**config.mk**
```make
export PLATFORM = ihp-sg13g2
export DESIGN_NAME = rf_wb_arbiter
export DESIGN_NICKNAME = d
export VERILOG_FILES = /design/src/rtl/rf_wb_pkg.sv /design/src/rtl/rf_wb_arbiter_wb_fifo.sv /design/src/rtl/rf_wb_arbiter.sv
export SDC_FILE = /design/constraint.sdc
export NUM_CORES = 1
export LEC_CHECK = 0
export ABC_AREA = 0
export BUFFER_PORTS_ARGS = -buffer_cell sg13g2_buf_4
export CAP_MARGIN = 20
export CORE_MARGIN = 35
export CORE_UTILIZATION = 55
export CTS_BUF_LIST = sg13g2_buf_16
export CTS_CLUSTER_SIZE = 4
export DETAILED_ROUTE_END_ITERATION = 6
export GPL_TIMING_DRIVEN = 1
export PLACE_DENSITY = 0.79
export SLEW_MARGIN = 10
export SYNTH_ARGS = -nofsm -noshare
export SYNTH_HDL_FRONTEND = slang
export SYNTH_SLANG_ARGS = --single-unit
```
**constraint.sdc**
```tcl
create_clock -name clk -period 3.5 [get_ports clk]
set_input_delay 0 -clock clk [delete_from_list [all_inputs] [get_ports clk]]
set_output_delay 0 -clock clk [all_outputs]
set_load 0.03 [all_outputs]
```
**src/rtl/rf_wb_pkg.sv**
```systemverilog
// rf_wb_pkg: shared widths and write-back request type for the register-file write-back path.
package rf_wb_pkg;
   localparam int DATA_W = 32;
   localparam int ADDR_W = 5;
   localparam logic [ADDR_W-1:0] REG_ZERO = 5'd0;
   typedef struct packed {
      logic [ADDR_W-1:0] rd;
      logic [DATA_W-1:0] data;
   } wb_req_t;
endpackage

```
**src/rtl/rf_wb_arbiter_wb_fifo.sv**
```systemverilog
// wb_fifo: synchronous FIFO of write-back requests with async active-high reset.
module wb_fifo
   import rf_wb_pkg::*;
#(
   parameter int DEPTH = 4
) (
   input  logic                   clk,
   input  logic                   RST,
   input  logic                   push,
   input  logic                   pop,
   input  wb_req_t                din,
   output wb_req_t                dout,
   output logic                   full,
   output logic                   empty,
   output logic [$clog2(DEPTH):0] count
);
   localparam int PW = $clog2(DEPTH);
   wb_req_t mem [DEPTH];
   logic [PW-1:0] wp, rp;
   logic do_push, do_pop;
   assign full = count == (PW+1)'(DEPTH);
   assign empty = count == '0;
   assign do_push = push && !full;
   assign do_pop = pop && !empty;
   assign dout = mem[rp];
   always_ff @(posedge clk or posedge RST) begin
      if (RST) begin
         wp <= '0;
         rp <= '0;
         count <= '0;
      end else begin
         if (do_push) wp <= wp + 1'b1;
         if (do_pop) rp <= rp + 1'b1;
         count <= count + {PW'(0), do_push} - {PW'(0), do_pop};
      end
   end
   always_ff @(posedge clk) begin
      if (do_push) mem[wp] <= din;
   end
endmodule

```
**src/rtl/rf_wb_arbiter.sv**
```systemverilog
// rf_wb_arbiter: register-file write port arbiter (ALU over buffered loads) with load scoreboard.
// Optional WB_FWD_EN adds fwd_valid/fwd_rd/fwd_data showing next cycle's write.
module rf_wb_arbiter
   import rf_wb_pkg::*;
#(
   parameter int FIFO_DEPTH = 4
) (
   input  logic                        clk,
   input  logic                        RST,
   input  logic                        alu_valid,
   input  logic [ADDR_W-1:0]           alu_rd,
   input  logic [DATA_W-1:0]           alu_data,
   input  logic                        ld_issue,
   input  logic [ADDR_W-1:0]           ld_issue_rd,
   input  logic                        ld_valid,
   output logic                        ld_ready,
   input  logic [ADDR_W-1:0]           ld_rd,
   input  logic [DATA_W-1:0]           ld_data,
   output logic                        WE3,
   output logic [ADDR_W-1:0]           A3,
   output logic [DATA_W-1:0]           WD3,
   output logic [31:0]                 pending,
   output logic [$clog2(FIFO_DEPTH):0] fifo_count
`ifdef WB_FWD_EN
   ,
   output logic                        fwd_valid,
   output logic [ADDR_W-1:0]           fwd_rd,
   output logic [DATA_W-1:0]           fwd_data
`endif
);
   wb_req_t head, sel, wb_q;
   logic full, empty, alu_sel, fifo_sel, wr, push;
   logic [31:0] set_m, clr_m;
   wb_fifo #(.DEPTH(FIFO_DEPTH)) u_fifo (
      .clk(clk),
      .RST(RST),
      .push(push),
      .pop(fifo_sel),
      .din({ld_rd, ld_data}),
      .dout(head),
      .full(full),
      .empty(empty),
      .count(fifo_count)
   );
   assign ld_ready = !RST && !full;
   // Returns to x0 are accepted but never buffered.
   assign push = ld_valid && ld_ready && ld_rd != REG_ZERO;
   assign alu_sel = alu_valid && alu_rd != REG_ZERO;
   assign fifo_sel = !alu_sel && !empty;
   assign wr = alu_sel || fifo_sel;
   assign sel = alu_sel ? wb_req_t'({alu_rd, alu_data}) : head;
   assign set_m = (ld_issue && ld_issue_rd != REG_ZERO) ? 32'd1 << ld_issue_rd : '0;
   assign clr_m = fifo_sel ? 32'd1 << head.rd : '0;
   assign A3 = wb_q.rd;
   assign WD3 = wb_q.data;
   always_ff @(posedge clk or posedge RST) begin
      if (RST) begin
         WE3 <= 1'b0;
         wb_q <= '0;
         pending <= '0;
      end else begin
         WE3 <= wr;
         if (wr) wb_q <= sel;
         pending <= (pending & ~clr_m) | set_m;
      end
   end
`ifdef WB_FWD_EN
   assign fwd_valid = !RST && wr;
   assign fwd_rd = sel.rd;
   assign fwd_data = sel.data;
`endif
endmodule
```
**ihp-sg13g2_excerpts/config.mk**
```make
# Excerpt of ihp-sg13g2/config.mk
# A value set with ?= is a default, which the design's own settings replace.
export DONT_USE_CELLS += \
sg13g2_lgcp_1 \
sg13g2_sighold \
sg13g2_slgcp_1 \
sg13g2_dfrbp_2
export IO_PLACER_V ?= Metal2
export IO_PLACER_H ?= Metal3
export CORE_MARGIN ?= 17.5
export PLACE_DENSITY ?= 0.65
export MIN_ROUTING_LAYER    ?= Metal2
export MAX_ROUTING_LAYER    ?= Metal5
```
**ihp-sg13g2_excerpts/tech.lef**
```lef
# Excerpt of ihp-sg13g2/lef/sg13g2_tech.lef
LAYER Metal1
  TYPE ROUTING ;
  DIRECTION HORIZONTAL ;
  PITCH 0.42 ;
  WIDTH 0.16 ;
END Metal1
LAYER Metal2
  TYPE ROUTING ;
  DIRECTION VERTICAL ;
  PITCH 0.48 ;
  WIDTH 0.20 ;
END Metal2
LAYER Metal3
  TYPE ROUTING ;
  DIRECTION HORIZONTAL ;
  PITCH 0.42 ;
  WIDTH 0.20 ;
END Metal3
LAYER Metal4
  TYPE ROUTING ;
  DIRECTION VERTICAL ;
  PITCH 0.48 ;
  WIDTH 0.20 ;
END Metal4
LAYER Metal5
  TYPE ROUTING ;
  DIRECTION HORIZONTAL ;
  PITCH 0.42 ;
  WIDTH 0.20 ;
END Metal5
# Excerpt of ihp-sg13g2/lef/sg13g2_stdcell.lef
SITE CoreSite
  CLASS CORE ;
  SIZE 0.48 BY 3.78 ;
END CoreSite
```
**ihp-sg13g2_excerpts/setRC.tcl**
```tcl
# Excerpt of ihp-sg13g2/setRC.tcl
# Resistance in kohm and capacitance in pF, per um of wire. Final timing uses extracted values instead.
set_layer_rc -layer Metal2 -resistance 2.53519E-03 -capacitance 1.69121E-04
set_layer_rc -layer Metal3 -resistance 1.54329E-03 -capacitance 1.82832E-04
set_layer_rc -layer Metal4 -resistance 6.31424E-04 -capacitance 1.66454E-04
set_layer_rc -layer Metal5 -resistance 6.84051E-04 -capacitance 8.57431E-05
set_wire_rc -signal -resistance 2.07259E-03 -capacitance 1.73072E-04
set_wire_rc -clock -resistance 2.48603E-03 -capacitance 1.44812E-04
```
**ihp-sg13g2_excerpts/cells.lib**
```liberty
/* An excerpt, not the whole library; the values are those that the flow read. It holds, for a
   selection of cell families, the type with the most instances after synthesis of the first run. It
   also covers part of the worst setup path after synthesis of the first run. Some of that path's
   arcs have their delay table, with only the index points near the path's slews and loads. Of an
   arc's conditions, only those that set its delay on the path are kept. The other tables are
   samples, cut to their first index points. Everything else is left out. */
/* ihp-sg13g2/lib/sg13g2_stdcell_typ_1p20V_25C.lib */
library (sg13g2_stdcell_typ_1p20V_25C) {
  delay_model : table_lookup;
  capacitive_load_unit (1,pf);
  leakage_power_unit : "1pW";
  time_unit : "1ns";
  voltage_unit : "1V";
  nom_temperature : 25;
  nom_voltage : 1.2;
  operating_conditions (sg13g2_stdcell_typ_1p20V_25C) {
    process : 1;
    temperature : 25;
    voltage : 1.2;
  }
  power_lut_template (POWER_7x7ds1) {
    variable_1 : input_transition_time;
    variable_2 : total_output_net_capacitance;
  }
  lu_table_template (TIMING_DELAY_7x7ds1) {
    variable_1 : input_net_transition;
    variable_2 : total_output_net_capacitance;
  }
  power_lut_template (passive_POWER_7x1ds1) {
    variable_1 : input_transition_time;
  }
  cell (sg13g2_a221oi_1) {
    area : 14.5152;
    pin (Y) {
      direction : "output";
      function : "!((A1*A2)+(B1*B2)+C1)";
      timing () {
        related_pin : "A2";
        timing_sense : negative_unate;
        timing_type : combinational;
        when : "(A1 * B1 * !B2 * !C1)";
        cell_rise (TIMING_DELAY_7x7ds1) {
          index_1 ("0.0186, 0.0966");
          index_2 ("0.001, 0.0234");
          values ( \
            "0.118621, 0.318279", \
            "0.148888, 0.349803" \
          );
        }
      }
    }
    pin (A1) {
      direction : "input";
      capacitance : 0.00296655;
      rise_capacitance : 0.00294125;
      fall_capacitance : 0.00299185;
    }
    pin (A2) {
      direction : "input";
      capacitance : 0.00300247;
      rise_capacitance : 0.00305076;
      fall_capacitance : 0.00295419;
    }
    pin (B1) {
      direction : "input";
      capacitance : 0.00292453;
      rise_capacitance : 0.00291621;
      fall_capacitance : 0.00293285;
    }
    pin (B2) {
      direction : "input";
      capacitance : 0.00302059;
      rise_capacitance : 0.00308525;
      fall_capacitance : 0.00295594;
    }
    pin (C1) {
      direction : "input";
      capacitance : 0.0028559;
      rise_capacitance : 0.00293337;
      fall_capacitance : 0.00277843;
    }
  }
  cell (sg13g2_buf_2) {
    area : 9.072;
    pin (X) {
      direction : "output";
      function : "A";
      timing () {
        related_pin : "A";
        timing_sense : positive_unate;
        timing_type : combinational;
        cell_fall (TIMING_DELAY_7x7ds1) {
          index_1 ("0.0186, 0.0966");
          index_2 ("0.001, 0.0468");
          values ( \
            "0.0610477, 0.122568", \
            "0.0973287, 0.160149" \
          );
        }
      }
    }
    pin (A) {
      direction : "input";
      capacitance : 0.00261926;
      rise_capacitance : 0.002663;
      fall_capacitance : 0.00257552;
    }
  }
  cell (sg13g2_buf_4) {
    area : 14.5152;
    pin (X) {
      direction : "output";
      function : "A";
      timing () {
        related_pin : "A";
        timing_sense : positive_unate;
        timing_type : combinational;
        cell_rise (TIMING_DELAY_7x7ds1) {
          index_1 ("0.0966, 0.174");
          index_2 ("0.001, 0.0936");
          values ( \
            "0.112562, 0.189354", \
            "0.142069, 0.221334" \
          );
        }
      }
    }
    pin (A) {
      direction : "input";
      capacitance : 0.00370215;
      rise_capacitance : 0.0038592;
      fall_capacitance : 0.00354511;
    }
  }
  cell (sg13g2_dfrbpq_1) {
    area : 48.9888;
    cell_leakage_power : 510.516;
    pin (Q) {
      direction : "output";
      function : "IQ";
      timing () {
        related_pin : "CLK";
        timing_sense : non_unate;
        timing_type : rising_edge;
        cell_rise (TIMING_DELAY_7x7ds1) {
          index_1 ("0.0186, 0.0966, 0.174");
          index_2 ("0.0234, 0.039");
          values ( \
            "0.221556, 0.264872", \
            "0.259702, 0.303134", \
            "0.28525, 0.328671" \
          );
        }
      }
    }
    pin (CLK) {
      direction : "input";
      capacitance : 0.00276968;
      rise_capacitance : 0.00296935;
      fall_capacitance : 0.00253673;
      internal_power () {
        rise_power (passive_POWER_7x1ds1) {
          index_1 ("0.0186, 0.0966");
          values ( \
            "0.0110468, 0.0106605" \
          );
        }
      }
    }
    pin (D) {
      direction : "input";
      capacitance : 0.00141962;
      rise_capacitance : 0.00140953;
      fall_capacitance : 0.00142972;
    }
    pin (RESET_B) {
      direction : "input";
      capacitance : 0.00508666;
      rise_capacitance : 0.00509659;
      fall_capacitance : 0.00507838;
    }
    ff (IQ,IQN) {
      clear : "RESET_B'";
      clocked_on : "CLK";
      next_state : "D";
    }
  }
  cell (sg13g2_mux2_1) {
    area : 18.144;
    cell_leakage_power : 246.339;
    pin (X) {
      direction : "output";
      function : "(!S*A0)+(S*A1)";
      timing () {
        related_pin : "S";
        timing_sense : negative_unate;
        timing_type : combinational;
        when : "(A0 * !A1)";
        cell_rise (TIMING_DELAY_7x7ds1) {
          index_1 ("0.0186, 0.0966");
          index_2 ("0.001, 0.0234");
          values ( \
            "0.115562, 0.184804", \
            "0.148863, 0.218209" \
          );
        }
      }
      internal_power () {
        related_pin : "S";
        rise_power (POWER_7x7ds1) {
          index_1 ("0.0186, 0.0966");
          index_2 ("0.001, 0.0234, 0.039");
          values ( \
            "0.00907677, 0.00945737, 0.00948487", \
            "0.00898543, 0.00934673, 0.00940513" \
          );
        }
      }
    }
    pin (A0) {
      direction : "input";
      capacitance : 0.00278055;
      rise_capacitance : 0.00282301;
      fall_capacitance : 0.00273808;
    }
    pin (A1) {
      direction : "input";
      capacitance : 0.00288461;
      rise_capacitance : 0.0029269;
      fall_capacitance : 0.00284232;
    }
    pin (S) {
      direction : "input";
      capacitance : 0.00505031;
      rise_capacitance : 0.00509659;
      fall_capacitance : 0.00500403;
    }
  }
  cell (sg13g2_nand2_1) {
    area : 7.2576;
    cell_leakage_power : 81.2456;
    pin (Y) {
      direction : "output";
      function : "!(A*B)";
    }
    pin (A) {
      direction : "input";
      capacitance : 0.00288593;
      rise_capacitance : 0.00292764;
      fall_capacitance : 0.00284422;
    }
    pin (B) {
      direction : "input";
      capacitance : 0.00297812;
      rise_capacitance : 0.00309603;
      fall_capacitance : 0.0028602;
    }
  }
  cell (sg13g2_nand3b_1) {
    area : 12.7008;
    pin (Y) {
      direction : "output";
      function : "!(!A_N*B*C)";
      timing () {
        related_pin : "C";
        timing_sense : negative_unate;
        timing_type : combinational;
        cell_fall (TIMING_DELAY_7x7ds1) {
          index_1 ("0.0186, 0.0966");
          index_2 ("0.001, 0.0234");
          values ( \
            "0.0602347, 0.196311", \
            "0.0852217, 0.226951" \
          );
        }
      }
    }
    pin (A_N) {
      direction : "input";
      capacitance : 0.00222256;
      rise_capacitance : 0.00225252;
      fall_capacitance : 0.00219259;
    }
    pin (B) {
      direction : "input";
      capacitance : 0.00297309;
      rise_capacitance : 0.00307879;
      fall_capacitance : 0.00286738;
    }
    pin (C) {
      direction : "input";
      capacitance : 0.00298984;
      rise_capacitance : 0.00311115;
      fall_capacitance : 0.00286853;
    }
  }
  cell (sg13g2_nor2_1) {
    area : 7.2576;
    pin (Y) {
      direction : "output";
      function : "!(A+B)";
      timing () {
        related_pin : "B";
        timing_sense : negative_unate;
        timing_type : combinational;
        cell_fall (TIMING_DELAY_7x7ds1) {
          index_1 ("0.0186, 0.0966");
          index_2 ("0.001, 0.0234, 0.039");
          values ( \
            "0.0219387, 0.0737406, 0.108211", \
            "0.0431965, 0.119781, 0.157191" \
          );
        }
      }
    }
    pin (A) {
      direction : "input";
      capacitance : 0.00304068;
      rise_capacitance : 0.00301218;
      fall_capacitance : 0.00306918;
    }
    pin (B) {
      direction : "input";
      capacitance : 0.00291906;
      rise_capacitance : 0.00299277;
      fall_capacitance : 0.00284534;
    }
  }
  cell (sg13g2_nor2b_1) {
    area : 9.072;
    cell_leakage_power : 130.258;
    pin (Y) {
      direction : "output";
      function : "!(A+!B_N)";
    }
    pin (A) {
      direction : "input";
      capacitance : 0.00292348;
      rise_capacitance : 0.00299738;
      fall_capacitance : 0.00284958;
    }
    pin (B_N) {
      direction : "input";
      capacitance : 0.00226593;
      rise_capacitance : 0.00229613;
      fall_capacitance : 0.00223574;
    }
  }
  cell (sg13g2_o21ai_1) {
    area : 9.072;
    cell_leakage_power : 126.64;
    pin (Y) {
      direction : "output";
      function : "!((A1+A2)*B1)";
    }
    pin (A1) {
      direction : "input";
      capacitance : 0.00337155;
      rise_capacitance : 0.00346418;
      fall_capacitance : 0.00327892;
    }
    pin (A2) {
      direction : "input";
      capacitance : 0.0033406;
      rise_capacitance : 0.00352754;
      fall_capacitance : 0.00315366;
    }
    pin (B1) {
      direction : "input";
      capacitance : 0.00320963;
      rise_capacitance : 0.00329962;
      fall_capacitance : 0.00311964;
    }
  }
}
```
## Word-level counts from Yosys, hierarchy flattened

Memory sizes are Yosys's and may differ from the RTL's.
Cells that the tools add are included.

- Word-level logic and storage cells: 40
- Output and inout bits: 74
- Bits of input ports: 84
- Memories kept: 1
- Bits in registers: 77
- Memory bits (writable): 148

Memory list:

| name | words | bits a word | rd ports | clocked after Yosys merged registers in | wr ports | line | source |
|---|---|---|---|---|---|---|---|
| u_fifo.mem | 4 | 37 | 1 | 0 | 1 | rf_wb_arbiter_wb_fifo.sv:18 | `wb_req_t mem [DEPTH];` |

- Multiplexer cells: 5
- Eq/ne operators: 1
- Shift operators: 2
- Reductions and logical operators: 17
- $add $sub $neg: 4
- Bitwise operators: 3

Operators by type and width:

| operator | count |
|---|---|
| two-way mux 32 bit | 2 |
| left shift 1 x 5 -> 32 bit (first input constant) | 2 |
| two-way mux 37 bit | 1 |
| AND 32 bit | 1 |
| NOT 32 bit | 1 |
| bitwise OR 32 bit | 1 |
| nonzero test 5 bit | 3 |
| logical AND 1 bit | 8 |
| adder 2 x 1 -> 2 bit (second input constant) | 2 |
| logical NOT 1 bit | 4 |
| adder 3 x 1 -> 3 bit | 1 |
| equality test 3 bit (second input constant) | 1 |
| logical NOT 3 bit | 1 |
| subtractor 3 x 1 -> 3 bit | 1 |
| two-way mux 1 bit | 2 |
| logical OR 1 bit | 1 |

## Logic depth before layout (Yosys ltp)

Gate-level depths: netlist of the first run.

- Word-level depth: 8
- Mapped depth: 10
- Gate-level depth less buffers: 5

## Hierarchy

Synthesis of the first run repeated with hierarchy kept, for this count alone.

- Cells, all modules: 795
- Area total of the unflattened synthesis: 18980.3 um^2

Modules (own cells, without submodules):

| module | seq. area each (um^2) | cells an instance | area an instance (um^2) | times used |
|---|---|---|---|---|
| wb_fifo | 7593.3 | 411 | 12653.6 | 1 |
| rf_wb_arbiter | 3429.2 | 384 | 6326.7 | 1 |

## Worst setup path after synthesis of the first run

Ideal clock, no wire load.

- Path type: reg-to-reg
- Start: reg u_fifo.count[1]
- End: mem u_fifo.mem[2][27] (netlist bit)
- Slack: 2160 ps
- Setup time: 118 ps
- Arrival: 1222 ps
- Buffers on the path: 5
- Data required time: 3382 ps
- Clock period less this slack: 1340 ps
- Cell stages (with the launch flop): 10
- Cells stage by stage: dfrbpq_1 > buf_4 > nor2_1 > a221oi_1 > buf_4 > nand3b_1 > buf_2 > buf_8 > buf_4 > mux2_1

- Word-level cells in the longest chain between the ends: 8

Ends and longest elaborated chain:

| item | line | source |
|---|---|---|
| start, declared | rf_wb_arbiter_wb_fifo.sv:15 | `output logic [$clog2(DEPTH):0] count` |
| start signal, assigned | rf_wb_arbiter_wb_fifo.sv:34 | `count <= count + {PW'(0), do_push} - {PW'(0), do_pop};` |
| equality test 3 bit * | rf_wb_arbiter_wb_fifo.sv:21 | `assign full = count == (PW+1)'(DEPTH);` |
| logical NOT 1 bit * | rf_wb_arbiter_wb_fifo.sv:23, rf_wb_arbiter.sv:45 |  |
| logical AND 1 bit | rf_wb_arbiter.sv:45 | `assign ld_ready = !RST && !full;` |
| logical AND 1 bit (2 in a row) | rf_wb_arbiter.sv:47 | `assign push = ld_valid && ld_ready && ld_rd != REG_ZERO;` |
| logical AND 1 bit * | rf_wb_arbiter_wb_fifo.sv:23 | `assign do_push = push && !full;` |
| two-way mux 1 bit * | rf_wb_arbiter_wb_fifo.sv:38 | `if (do_push) mem[wp] <= din;` |
| two-way mux 1 bit (not written as such) * | rf_wb_arbiter_wb_fifo.sv:38 |  |
| end, declared | rf_wb_arbiter_wb_fifo.sv:18 |  |

Every way passes the cells marked *; elsewhere a longest branch is shown, timed or not.

## Worst setup path after layout of the first run

- Start: reg u_fifo.count[0]
- End: mem u_fifo.mem[3][10] (netlist bit)

Same word-level chain as after synthesis.

## The excerpt's cells in the synthesized netlist of the first run

Instances and area:

| library cell | count | total area (um^2) |
|---|---|---|
| dfrbpq_1 | 225 | 11022.5 |
| mux2_1 | 146 | 2649.0 |
| o21ai_1 | 105 | 952.6 |
| nand2_1 | 51 | 370.1 |
| nor2b_1 | 43 | 390.1 |
| buf_2 | 18 | 163.3 |
| buf_4 | 9 | 130.6 |
| nor2_1 | 5 | 36.3 |
| nand3b_1 | 3 | 38.1 |
| a221oi_1 | 1 | 14.5 |
| types not in the excerpt (22) | 169 | 2805.0 |
| total | 775 | 18572.2 |

## Slew, load and delay along the worst setup path after synthesis of the first run

Ideal clock, no wire load.

- Path type: reg-to-reg
- Clock arrival at the launching flip-flop: 0.0000 ns

Arcs:

| library cell | pins | transitions | input slew (ns) | fanout | load (pF) | cell delay (ns) |
|---|---|---|---|---|---|---|
| dfrbpq_1 | CLK->Q | rise->rise | 0.0000 | 2 | 0.0339 | 0.2415 |
| buf_4 | A->X | rise->rise | 0.1450 | 5 | 0.0199 | 0.1470 |
| nor2_1 | B->Y | rise->fall | 0.0425 | 2 | 0.0060 | 0.0416 |
| a221oi_1 | A2->Y | fall->rise | 0.0316 | 1 | 0.0039 | 0.1492 |
| buf_4 | A->X | rise->rise | 0.1190 | 10 | 0.0373 | 0.1515 |
| nand3b_1 | C->Y | rise->fall | 0.0569 | 1 | 0.0026 | 0.0823 |
| buf_2 | A->X | fall->fall | 0.0522 | 2 | 0.0110 | 0.0902 |
| buf_8 | A->X | fall->fall | 0.0312 | 10 | 0.0520 | 0.0871 |
| buf_4 | A->X | fall->fall | 0.0352 | 10 | 0.0460 | 0.1017 |
| mux2_1 | S->X | fall->rise | 0.0495 | 1 | 0.0014 | 0.1300 |

- Arrival: 1.2221 ns
- Data required time: 3.3822 ns
- Slack: 2.1601 ns

==> results of run 1 <==
==> area by class of cell <==
cell class / instances / area, µm² / area share
sequential: 225 / 11000 / 0.411
multi-input combinational: 478 / 6720 / 0.251
timing repair buffer: 320 / 4260 / 0.159
clock buffer: 81 / 3670 / 0.137
tie: 148 / 1070 / 0.0401
inverter: 7 / 39.9 / 0.00149
clock inverter: 2 / 12.7 / 0.000474
==> cell usage in the layout, fill, tap and decap left out, types with 2 or more instances in the layout <==
cell	Yosys	final
sg13g2_buf_16	1	81
sg13g2_xnor2_1	3	3
sg13g2_mux4_1	37	37
sg13g2_inv_1	6	7
sg13g2_or2_1	2	2
sg13g2_o21ai_1	105	105
sg13g2_nand3b_1	3	3
sg13g2_a21oi_1	40	40
sg13g2_nand2_1	51	51
sg13g2_nand2b_1	10	10
sg13g2_mux2_1	146	146
sg13g2_inv_2	1	2
sg13g2_nor2_1	5	5
sg13g2_nor3_1	3	3
sg13g2_dlygate4sd3_1	0	88
sg13g2_buf_4	9	157
sg13g2_nor2b_2	2	2
sg13g2_and2_1	2	2
sg13g2_or3_1	2	2
sg13g2_nand4_1	9	9
sg13g2_nand3_1	8	8
sg13g2_nor2b_1	43	43
sg13g2_xor2_1	2	2
sg13g2_buf_1	25	75
sg13g2_dfrbpq_1	225	225
sg13g2_tiehi	1	148
==> sequential cells by signal, indices dropped and copies added, names as in the netlist <==
name,flops
u_fifo.mem,148
WD3,32
pending,32
A3,5
u_fifo.count,3
u_fifo.rp,2
u_fifo.wp,2
WE3,1
==> worst max-delay path: stages, from the launching register on <==
cell             delay (ps)
sg13g2_dfrbpq_1         250
sg13g2_nor2_1            90
sg13g2_a221oi_1         340
sg13g2_nand3_1          450
sg13g2_buf_1            230
sg13g2_buf_1            180
sg13g2_buf_1            200
sg13g2_mux2_1           170
==> routing by layer <==
| metal | global-route usage | wire [µm] | vias up |
|---|---|---|---|
| Metal1 | - | - | 3833 |
| Metal2 | 0.224 | 23600 | 3664 |
| Metal3 | 0.141 | 19400 | 229 |
| Metal4 | 0.000722 | 1230 | 0 |
| Metal5 | 0 | 0 | - |
==> through the flow <==
step	util	setup WS [ps]	hold slack [ps]	total power [mW]
after floorplan	-	1950	77.3	8.01
after global placement	0.666	1600	159	8.98
after detailed placement	0.666	1570	164	9.05
after CTS	0.823	1530	2.73	13.7
after global routing	0.823	1370	19.5	14.2
final	0.823	1480	24.5	13.7
==> power breakdown <==
group / internal (mW) / total, mW / switching (mW)
Clock: 3.35 / 4.47 / 1.12
Combinational: 1.85 / 3.52 / 1.66
Sequential: 5.20 / 5.75 / 0.553
==> what timing repair did <==
action	4_1_cts	5_1_grt
resized for setup	0	0
hold endpoints to repair	209	0
endpoints found under the setup margin	0	0
hold buffers	88	0
==> logic make-up after synthesis <==
family,after synthesis,synth area share
compound gates,148,0.0729
flops,225,0.593
xor+xnor,5,0.00391
mux,183,0.219
simple gates,142,0.0666
buf+inv,71,0.0442
other cells,1,0.000391
==> worst paths after layout <==
check | start | to | slack (ps)
max in group asynchronous | RST | WD3[26] | 2550
setup / recovery | u_fifo.count[0] | u_fifo.mem[3][10] | 1480
hold / removal | RST | pending[13] | 20
hold reg to reg | pending[0] | pending[0] | 280
min in group clk | ld_rd[2] | u_fifo.mem[2][34] | 30
setup reg to reg | u_fifo.count[0] | u_fifo.mem[3][10] | 1480
==> summary by stage, run 1 <==
Routing
The overall via count from detail_route is slightly below 8000. For this run, design rule violations remaining after detail routing come to 0. In this run, the number of DRC markers left after iteration 0 of detailed routing was about 410.

The first detailed-routing pass took 5 iterations. The final layout contains routed wiring with a total length of 44.2 mm. The routed length per instance is 35.0 µm. Once detail routing completed, the nets flagged for antenna violations numbered 0. The via count normalized by instance count is between 6 and 7.

STA
The number of setup violations in the final report is 0. The relative max-transition margin is 0.821. The max-fanout violation count is 1. Setup repair after global routing left no endpoint under its margin. Of the available clock period, the critical path in the final layout requires 0.578.

The worst-case clock skew is 6.25 ps. The number of hold violations in the final report is 0. Adding up every negative setup slack in the final design gives 0 ps. The post-layout minimum cycle time is around 2000 ps. At the pin with the least slew margin, the transition time is between 400 and 500 ps. The maximum clock frequency is just under 500 MHz. The final-report max-slew violation count is 0.

Clock tree
Clock-pin slew was measured on the worst setup and hold paths at ~20 ps. The number of CTS-inserted buffers is 74. The clock insertion delay at the later pin of the skew report is 300 ps. Once the clock tree was built, the setup fixing pass inserted 0 buffers.

Clock tree synthesis selected as its root buffer the cell sg13g2_buf_16. The tree built by TritonCTS fans out to approximately 230 sinks. The longest clock path from root to sink contains 3 buffers. The depth of the CTS H-tree is 4. The clock tree from TritonCTS is done.

Synthesis
The sequential-to-total area share from yosys stat is 0.593. The number of distinct library cells after synthesis is 32. The most area-hungry cell type in the Yosys netlist is sg13g2_dfrbpq_1. By count the netlist is led by 225 x sg13g2_dfrbpq_1, 146 x sg13g2_mux2_1, 105 x sg13g2_o21ai_1. By instance count, the leading cell after synthesis is sg13g2_dfrbpq_1. The count of synthesis-stage warnings from yosys is 1. By area the synthesized netlist is led by sg13g2_dfrbpq_1 59%, sg13g2_mux2_1 14%, sg13g2_mux4_1 7.6%. Of the post-synthesis cell area, the dominant cell type holds 0.593. The prevailing post-synth register cell is sg13g2_dfrbpq_1. The mapped netlist covers about 19000 µm². In this run, synthesis produced a sequential element count of 225. In this run the mean area of a mapped cell was between 20 and 25 µm². Synthesis produced a netlist whose cell count is 775.

Placement
The number of placed instances, taps included, is ~1100. Summing all placed instances gives a cell area of between 20000 and 25000 µm². The count of buffers from port buffering is ~160. The congestion estimate from routability-driven global placement came to approximately 0.58. The HPWL after detailed placement is between 20 and 30 mm.

Hold path
The path class of the tightest hold or removal check is input pin to async pin.

Cells and area
Summing all non-filler instances in the final layout gives an area of 26800 µm². The final layout contains about 1300 nets. The number of antenna diodes in the final layout is 0. Counting the fill cells in the layout gives approximately 980. The final instance count without filler cells is about 1300. The area growth from synthesis to layout is 44.3%. Of the cells placed in the final design, the portion with a size suffix greater than 1 is 0.193.

Flow run
Across the run, the number of max-cap violations was 0.

Outcome
The flow ran to the end, but the final reports show violations. The final reports fail on fanout limit.

GRT
Summed over all layers, the global routing overflow is 0. The overall routing resource usage is 0.0895. The pin count of the biggest net entering global routing is 17.

The global-route wire length before repair is 65.9 mm. The initial antenna violation count came to 0. The via count of the first global-routing pass is about 8300.

Floorplanning
The placeable core region is between 30000 and 40000 µm². The die span in x is about 250 µm. During tapcell insertion the tool placed 0 well taps. The overall die height is 254 µm.

For this configuration, the core starts out at a cell density of 0.570. The number of placement rows is between 40 and 50. The I/O pin count is about 160. The die footprint is roughly 64000 µm².

Pwr
Summed over all cells, the static leakage comes to about 680 nW. The worst-case IR drop observed on VDD is roughly 9.6 mV. Power spread over the standard cell area amounts to 513 nW/µm².

Setup path
The logic depth of the worst register-to-register path is 7. In this run the worst path has a maximum fanout of 8. The element type at the critical path start is a register.

The worst setup path is captured at a register. The path type of the worst setup path is register to register. At the worst endpoint, the required time is 3680 ps. The signal arrival time at the worst endpoint is approximately 2200 ps.
Power figures use the tool's default switching activity.
==> run 2, diff against run 1 <==
==> constraint.sdc (replaced) <==
create_clock -name clk -period 2.1 [get_ports clk]
set_input_delay 0 -clock clk [delete_from_list [all_inputs] [get_ports clk]]
set_output_delay 0 -clock clk [all_outputs]
set_load 0.03 [all_outputs]
==> run 2 against run 1 <==
Critical path depth shrank 1. Critical endpoint is now u_fifo.mem[3][11]. Total power grew 66%. The flow still finishes with violations (fanout limit). Sequential power grew 66%. Die area is the same. Largest power group unchanged. Largest cell class unchanged. Wire length shrank 3.7%.
==> summary by stage, run 2 (same netlist as run 1, synthesis figures left out) <==
Clock tree
The depth of the CTS H-tree is 4. The count of buffers added by post-CTS timing repair for setup is 0. The register clock-pin slew on the reported worst setup and hold paths is about 20 ps. The tree is rooted in a sg13g2_buf_16. TritonCTS created 74 clock buffers.

The clock insertion delay at the later pin of the skew report is around 300 ps. The clock tree from TritonCTS is done. In this run the deepest clock path goes through 3 buffers.

CTS saw between 200 and 250 sinks.

Hold path
For hold timing, the worst endpoint is pending[26]. Counting instances, the worst hold path has a depth of 3. The worst hold path begins at ld_issue_rd[4]. The kind of path behind the tightest hold check is input pin to register.

Routing
After the first detailed-routing iteration, the DRC count stood at 493. The total iterations of the first detailed-routing run is 4. The wire length the detailed router placed on Metal2 is approximately 23 mm. The number of nets with antenna violations after detailed routing is 0. The post-detailed-route DRC marker count is 0.

The routed length per instance is approximately 34 µm. After detailed routing, the number of vias per cell comes to roughly 6.0. The final layout contains routed wiring with a total length of around 43 mm. The routed design uses 18.1 mm of Metal3 wire.

Detailed routing inserted a total of roughly 7500 vias. The length of routed Metal4 wiring is roughly 1.3 mm.

Cells and area
The number of nets at the end of the flow is 1342. Leaving out fill and tap cells, the most frequent cell in the layout is sg13g2_dfrbpq_1. The final instance count without filler cells is about 1300. The number of fillers in the final layout is 992.

The register with the most flip-flops in the layout has roughly 150 of them. The ratio of cells with drive above 1 in the final layout is 0.200. The finished cells cover 26900 µm². The number of diodes added for antenna fixing is 0.

The top cell types in the final layout, fill and taps aside, are 225 x sg13g2_dfrbpq_1, 160 x sg13g2_buf_4, 148 x sg13g2_tiehi, 146 x sg13g2_mux2_1, 105 x sg13g2_o21ai_1. The register with the most flip-flops in the final layout is u_fifo.mem. The area overhead of the layout relative to synthesis is 44.7%.

STA
The number of hold violations in the final report is 0. The max-fanout violation count was 1. The post-layout minimum cycle time is roughly 1800 ps. Measured against its own limit, the worst slew margin works out to 0.839. The final-report max-slew violation count is 0. Setup repair after global routing left no endpoint under its margin. In the finished design, the share of the clock period the worst path needs comes to 0.865. The maximum clock frequency is about 550 MHz.

Across all hold checks on the routed design, the worst slack comes to 60.0 ps. The worst-case clock skew is approximately 5.4 ps. At the pin with the least slew margin, the transition time is 402 ps.

Setup violations remaining at the end of the flow were counted as 0. Adding up every negative setup slack in the final design gives 0 ps. Once routing completed, OpenROAD measured the worst setup slack at about 280 ps.

Floorplanning
The overall die height is between 200 and 300 µm. In this run the standard cell core region covers 32600 µm². between 150 and 200 I/O pins were placed. The tapcell count is 0. The die span in x is between 200 and 300 µm. The floorplan has 47 rows. The starting density of the core is 0.570. The die footprint is ~64000 µm².

Setup path
The critical path endpoint category is a register. The worst setup path is launched from a register. The signal on the critical path passes through nor2_1 > a221oi_1 > buf_1 > nand3_1 > buf_1 > mux2_1.

For the worst setup path, the data required time is approximately 2300 ps. The register-to-register setup slack is roughly 280 ps. Data on the critical path arrives at its endpoint at about 2000 ps. The startpoint of the lowest-slack register-to-register path is u_fifo.count[0]. The largest stage delay on the critical path is roughly 320 ps. The number of cells on the worst reg-to-reg path is 6.

The cell with the most instances on the worst path is sg13g2_buf_1. The worst register-to-register path ends at u_fifo.mem[3][11]. For this design, the slowest cell found on the critical path is sg13g2_nand3_1. By startpoint and endpoint, the worst setup path is classified as register to register.

The biggest fanout along the worst timing path is 8.

Pwr
Dividing total power by cell area gives a power density of between 800 and 900 nW/µm². The net switching share of the total power is 0.239. The reported net switching power is roughly 5.4 mW.

The share of total power dissipated in the clock network is 0.327. For this design the static power due to leakage is roughly 670 nW. The share of total power dissipated in sequential elements is 0.419. The maximum VDD drop is approximately 11 mV. The internal portion of total power is roughly 17 mW. Of the total power, combinational logic draws 0.254.

Placement
The count of buffers from port buffering is between 150 and 200. The HPWL after detailed placement is 28.5 mm. The post-placement cell count is about 1100.

The final estimated routing congestion in global placement is 0.578. The placed instance area is 21700 µm². The post-place setup slack is ~300 ps.

GRT
Summed over all layers, the global routing overflow is 0. The global-route wire length before repair is ~64 mm. In the global route stage, overall resource usage came out at 0.0864.

Entering global routing, the biggest net connects 17 pins. The via count of the first global-routing pass was approximately 8100. The initial antenna violation count was 0.

Outcome
The run finished, with violations left. The final reports fail on fanout limit.

Flow run
Max-cap violations in this run came to 0.
[run 2: cell types whose count changed in the layout (fill, tap and decap cells not counted), sizes merged]
cell,change
dlygate4sd3,+1
buf,+3
[run 2: worst max path at each step]
stage,start,to,slack [ps],cells after the start
after floorplan,RST,A3[0],550,1
final,u_fifo.count[0],u_fifo.mem[3][11],280,6
after detailed placement,u_fifo.count[0],u_fifo.mem[3][11],300,6
after global routing,u_fifo.count[0],u_fifo.mem[3][26],140,6
after global placement,u_fifo.count[0],u_fifo.mem[3][17],450,6
after CTS,u_fifo.count[0],u_fifo.mem[3][12],320,6
[run 2: area by class of cell]
| type | count | area, µm² | share of cell area |
|---|---|---|---|
| sequential | 225 | 11000 | 0.410 |
| multi-input combinational | 478 | 6720 | 0.250 |
| timing repair buffer | 324 | 4330 | 0.161 |
| clock buffer | 81 | 3670 | 0.137 |
| tie | 148 | 1070 | 0.0400 |
| inverter | 7 | 39.9 | 0.00149 |
| clock inverter | 2 | 12.7 | 0.000473 |
[run 2: critical path, delay by kind of cell, from the launching register on]
family | cells | cell delay (ps)
multiplexers | 1 | 180
AO/OA/AOI/OAI | 1 | 310
flip-flops | 1 | 270
AND/OR/NAND/NOR | 2 | 420
buffers and inverters | 2 | 510
[run 2: power groups by stage]
stage               clock network (mW)  registers, mW  logic, mW
floorplan                            0           9.77       3.58
global placement                     0           9.49       5.43
detailed placement                   0           9.53       5.51
CTS                               7.45           9.52       5.73
global route                      7.67           9.71       6.21
finish                            7.45           9.54       5.78
[run 2: repair_timing]
item	4_1_cts	5_1_grt
hold buffers	89	0
resized for setup	0	0
hold endpoints to repair	213	0
[run 2: routing by layer]
layer | GRT usage | vias to the layer above | part of all wire
Metal1 | - | 3831 | -
Metal2 | 0.218 | 3533 | 0.54
Metal3 | 0.133 | 181 | 0.43
Metal4 | 0.00342 | 0 | 0.031
Metal5 | 0 | - | 0
[run 2: stage by stage]
stage          total power [mW]   util
6_report                   22.8  0.825
5_1_grt                    23.6  0.825
4_1_cts                    22.7  0.825
3_5_place_dp               15.0  0.667
3_3_place_gp               14.9  0.667
2_1_floorplan              13.3      -
==> run 3, diff against run 2 <==
--- a/config.mk
+++ b/config.mk
@@ -15,6 +15,7 @@
 export DETAILED_ROUTE_END_ITERATION = 6
 export GPL_TIMING_DRIVEN = 1
 export PLACE_DENSITY = 0.79
+export SETUP_SLACK_MARGIN = 0.4
 export SLEW_MARGIN = 10
 export SYNTH_ARGS = -nofsm -noshare
 export SYNTH_HDL_FRONTEND = slang
==> run 3 against run 2 <==
The flow still finishes with violations (fanout limit). Sequential share of layout area down 0.26 points. Flip-flop and latch count unchanged. Worst hold slack worse by 7.7 ps. Worst setup slack better by 190 ps. Largest cell class unchanged. Critical path type unchanged.
==> summary by stage, run 3 (same netlist as run 1, synthesis figures left out) <==
Routing
Across all layers, the routed design uses roughly 7600 vias. In the routed design, unresolved DRC markers number 0. The number of nets with antenna violations after detailed routing is 0. The sum of routed wire length over all layers is ~43 mm. The detailed router put a total of 23.4 mm of wire on Metal2. After detailed routing, the Metal4 layer carries about 1.2 mm of wire.

In the routed layout, each cell is associated on average with a via count of 5.96. The detailed router finished its first iteration with 447 violations. The Metal3 wirelength from detailed routing is around 18 mm. Dividing the detail-routed wire length by the instance count gives 33.4 µm. The total iterations of the first detailed-routing run is 4.

Clock tree
The clock insertion delay at the later pin of the skew report is around 300 ps. In this run the deepest clock path goes through 3 buffers. The number of CTS-inserted buffers is 74. The H-tree was split into 4 levels.

The clock tree from TritonCTS is done. Clock tree synthesis selected as its root buffer the cell sg13g2_buf_16. The register clock-pin slew on the reported worst setup and hold paths is ~20 ps. The number of clock sinks is about 230.

GRT
The final global-route overflow total is 0. The first global-routing pass estimated between 60 and 70 mm of wire. The pin count of the biggest net entering global routing is 17. The overall routing resource usage is 0.0865. The initial antenna violation count was 0.

The via count of the first global-routing pass is roughly 8100.

Setup path
The worst setup path is of the register to register kind. The worst setup path is launched from a register. The terminus of the critical flop-to-flop path is pending[19]. The number of buffers and inverters on the critical path is 2.

The biggest fanout along the worst timing path is 8. Traced cell by cell, the critical path runs through buf_2 > mux4_1 > buf_1 > and2_1 > nand4_1 > o21ai_1 > o21ai_1. On the critical path, the stage with the largest delay is an instance of sg13g2_dfrbpq_1.

STA puts the critical path data arrival time at 1790 ps. The worst register-to-register path begins at u_fifo.rp[1]. The startpoint of the worst setup timing path is u_fifo.rp[1]. The logic depth of the worst register-to-register path is 7. The register-to-register setup slack is approximately 470 ps.

The kind of cell with the highest combined delay along the critical path is buffers and inverters. The largest stage delay on the critical path is 340 ps. For the worst setup path, the data required time is 2270 ps. The critical path endpoint category is a register. In this design, the critical path's most frequently occurring cell is sg13g2_o21ai_1.

STA
Dividing the final minimum period by the clock period gives 0.774. Measured against its own limit, the worst slew margin works out to 0.853. Setup repair after global routing left no endpoint under its margin. The max-fanout violation count came to 1.

The number of setup violations in the final report is 0. The number of hold violations in the final report came to 0. For the pin with the worst max-slew slack, the measured transition is roughly 370 ps. The final-report max-slew violation count is 0. The worst-case clock skew is between 4 and 5 ps. The worst path in the final design needs a cycle of between 1500 and 2000 ps, including I/O delays and setup. The maximum clock frequency is between 600 and 700 MHz. Summed over all failing endpoints, the final setup total negative slack is 0 ps.

Pwr
The analysis attributes to net switching a power of roughly 5.5 mW. The maximum VDD drop is between 10 and 15 mV. The internal portion of total power is approximately 17 mW. The combinational group share of total power is 0.255.

The power per unit of standard cell area is roughly 840 nW/µm². The total power is about 23 mW. The share of total power dissipated in sequential elements is 0.418. The clock network power share is 0.326. Summed over all cells, the static leakage comes to roughly 660 nW. Of the total power, the share spent switching nets is 0.239.

Placement
The placed instance area is about 22000 µm². The final estimated routing congestion in global placement is ~0.58. The sum of net half-perimeters after detailed placement is between 20 and 30 mm. The count of buffers from port buffering is approximately 160.

Cells and area
More flip-flops sit in one register than any other, and that register is u_fifo.mem. The ratio of cells with drive above 1 in the final layout is 0.207. In the layout the commonest cells are 225 x sg13g2_dfrbpq_1, 166 x sg13g2_buf_4, 148 x sg13g2_tiehi, 146 x sg13g2_mux2_1, 105 x sg13g2_o21ai_1.

The area overhead of the layout relative to synthesis is 45.6%. For this run, the post-layout net count is 1358. Counting the fill cells in the layout gives slightly below 1000.

Summing all non-filler instances in the final layout gives an area of 27000 µm². The most common cell after layout, fill and taps aside is sg13g2_dfrbpq_1. The number of flip-flops under the largest register name is 148. The post-route core utilization is 0.830. The number of diodes added for antenna fixing is 0.

Floorplanning
The starting density of the core is 0.570. The die span in x is around 250 µm. After floorplanning, the core was sized to cover around 33000 µm². The overall die height is about 250 µm. The floorplan step defined a die boundary enclosing between 60000 and 70000 µm².

The tapcell count is 0. 158 I/O pins were placed. Row generation in the floorplan step produced 47 rows.

Outcome
The final reports fail on fanout limit. The run finished, with violations left.

Hold path
The critical hold path startpoint is ld_issue_rd[4]. The kind of path behind the tightest hold check is input pin to register. The capture endpoint of the worst hold path is pending[26]. The number of cells on the worst hold path is 3.

Flow run
The tool flagged a number of max-cap violations equal to 0.
-- run 3: worst min-delay path: stages --
cell and delay [ps]:
sg13g2_buf_4 70, sg13g2_nand2b_1 150, sg13g2_o21ai_1 90
-- run 3: what timing repair did --
action / in CTS / in global routing
hold buffers: 89 / 0
gates resized for setup: 1 / 5
setup endpoints to repair: 48 / 143
pin swaps: 2 / 3
setup buffers: 4 / 12
endpoints found under the hold margin: 213 / 0
-- run 3: cell type report --
type | instances | area [µm²] | share of cell area
sequential | 225 | 11000 | 0.407
multi-input combinational | 478 | 6720 | 0.249
timing repair buffer | 340 | 4500 | 0.166
clock buffer | 81 | 3670 | 0.136
tie | 148 | 1070 | 0.0397
inverter | 7 | 39.9 | 0.00148
clock inverter | 2 | 12.7 | 0.000470
-- run 3: worst max-delay path by stage --
| stage | cells past startpoint | end |
|---|---|---|
| 3_3_place_gp | 6 | u_fifo.mem[3][17] |
| 6_report | 7 | pending[19] |
| 3_5_place_dp | 6 | u_fifo.mem[3][11] |
| 5_1_grt | 6 | pending[3] |
| 4_1_cts | 7 | u_fifo.mem[1][24] |
| 2_1_floorplan | 1 | A3[0] |
-- run 3: routing by layer --
metal | vias up | part of all wire | global-route usage
Metal5 | - | 0 | 0
Metal4 | 0 | 0.028 | 0.00361
Metal2 | 3591 | 0.55 | 0.218
Metal1 | 3866 | - | -
Metal3 | 180 | 0.43 | 0.133
-- run 3: power groups by stage --
stage	sequential (mW)	combinational, mW	clock [mW]
after detailed placement	9.53	5.51	0
after global placement	9.49	5.43	0
after floorplan	9.77	3.58	0
after CTS	9.52	5.73	7.45
final	9.55	5.83	7.45
after global routing	9.71	6.27	7.67
-- run 3: metrics by stage --
step / cells / hold WS (ps) / worst slack, ps
after floorplan: 922 / 77.3 / 554
after global placement: 1093 / 161 / 455
after detailed placement: 1093 / 163 / 300
after CTS: 1269 / 8.01 / 401
after global routing: 1281 / 41.3 / 394
final: 1281 / 52.3 / 475
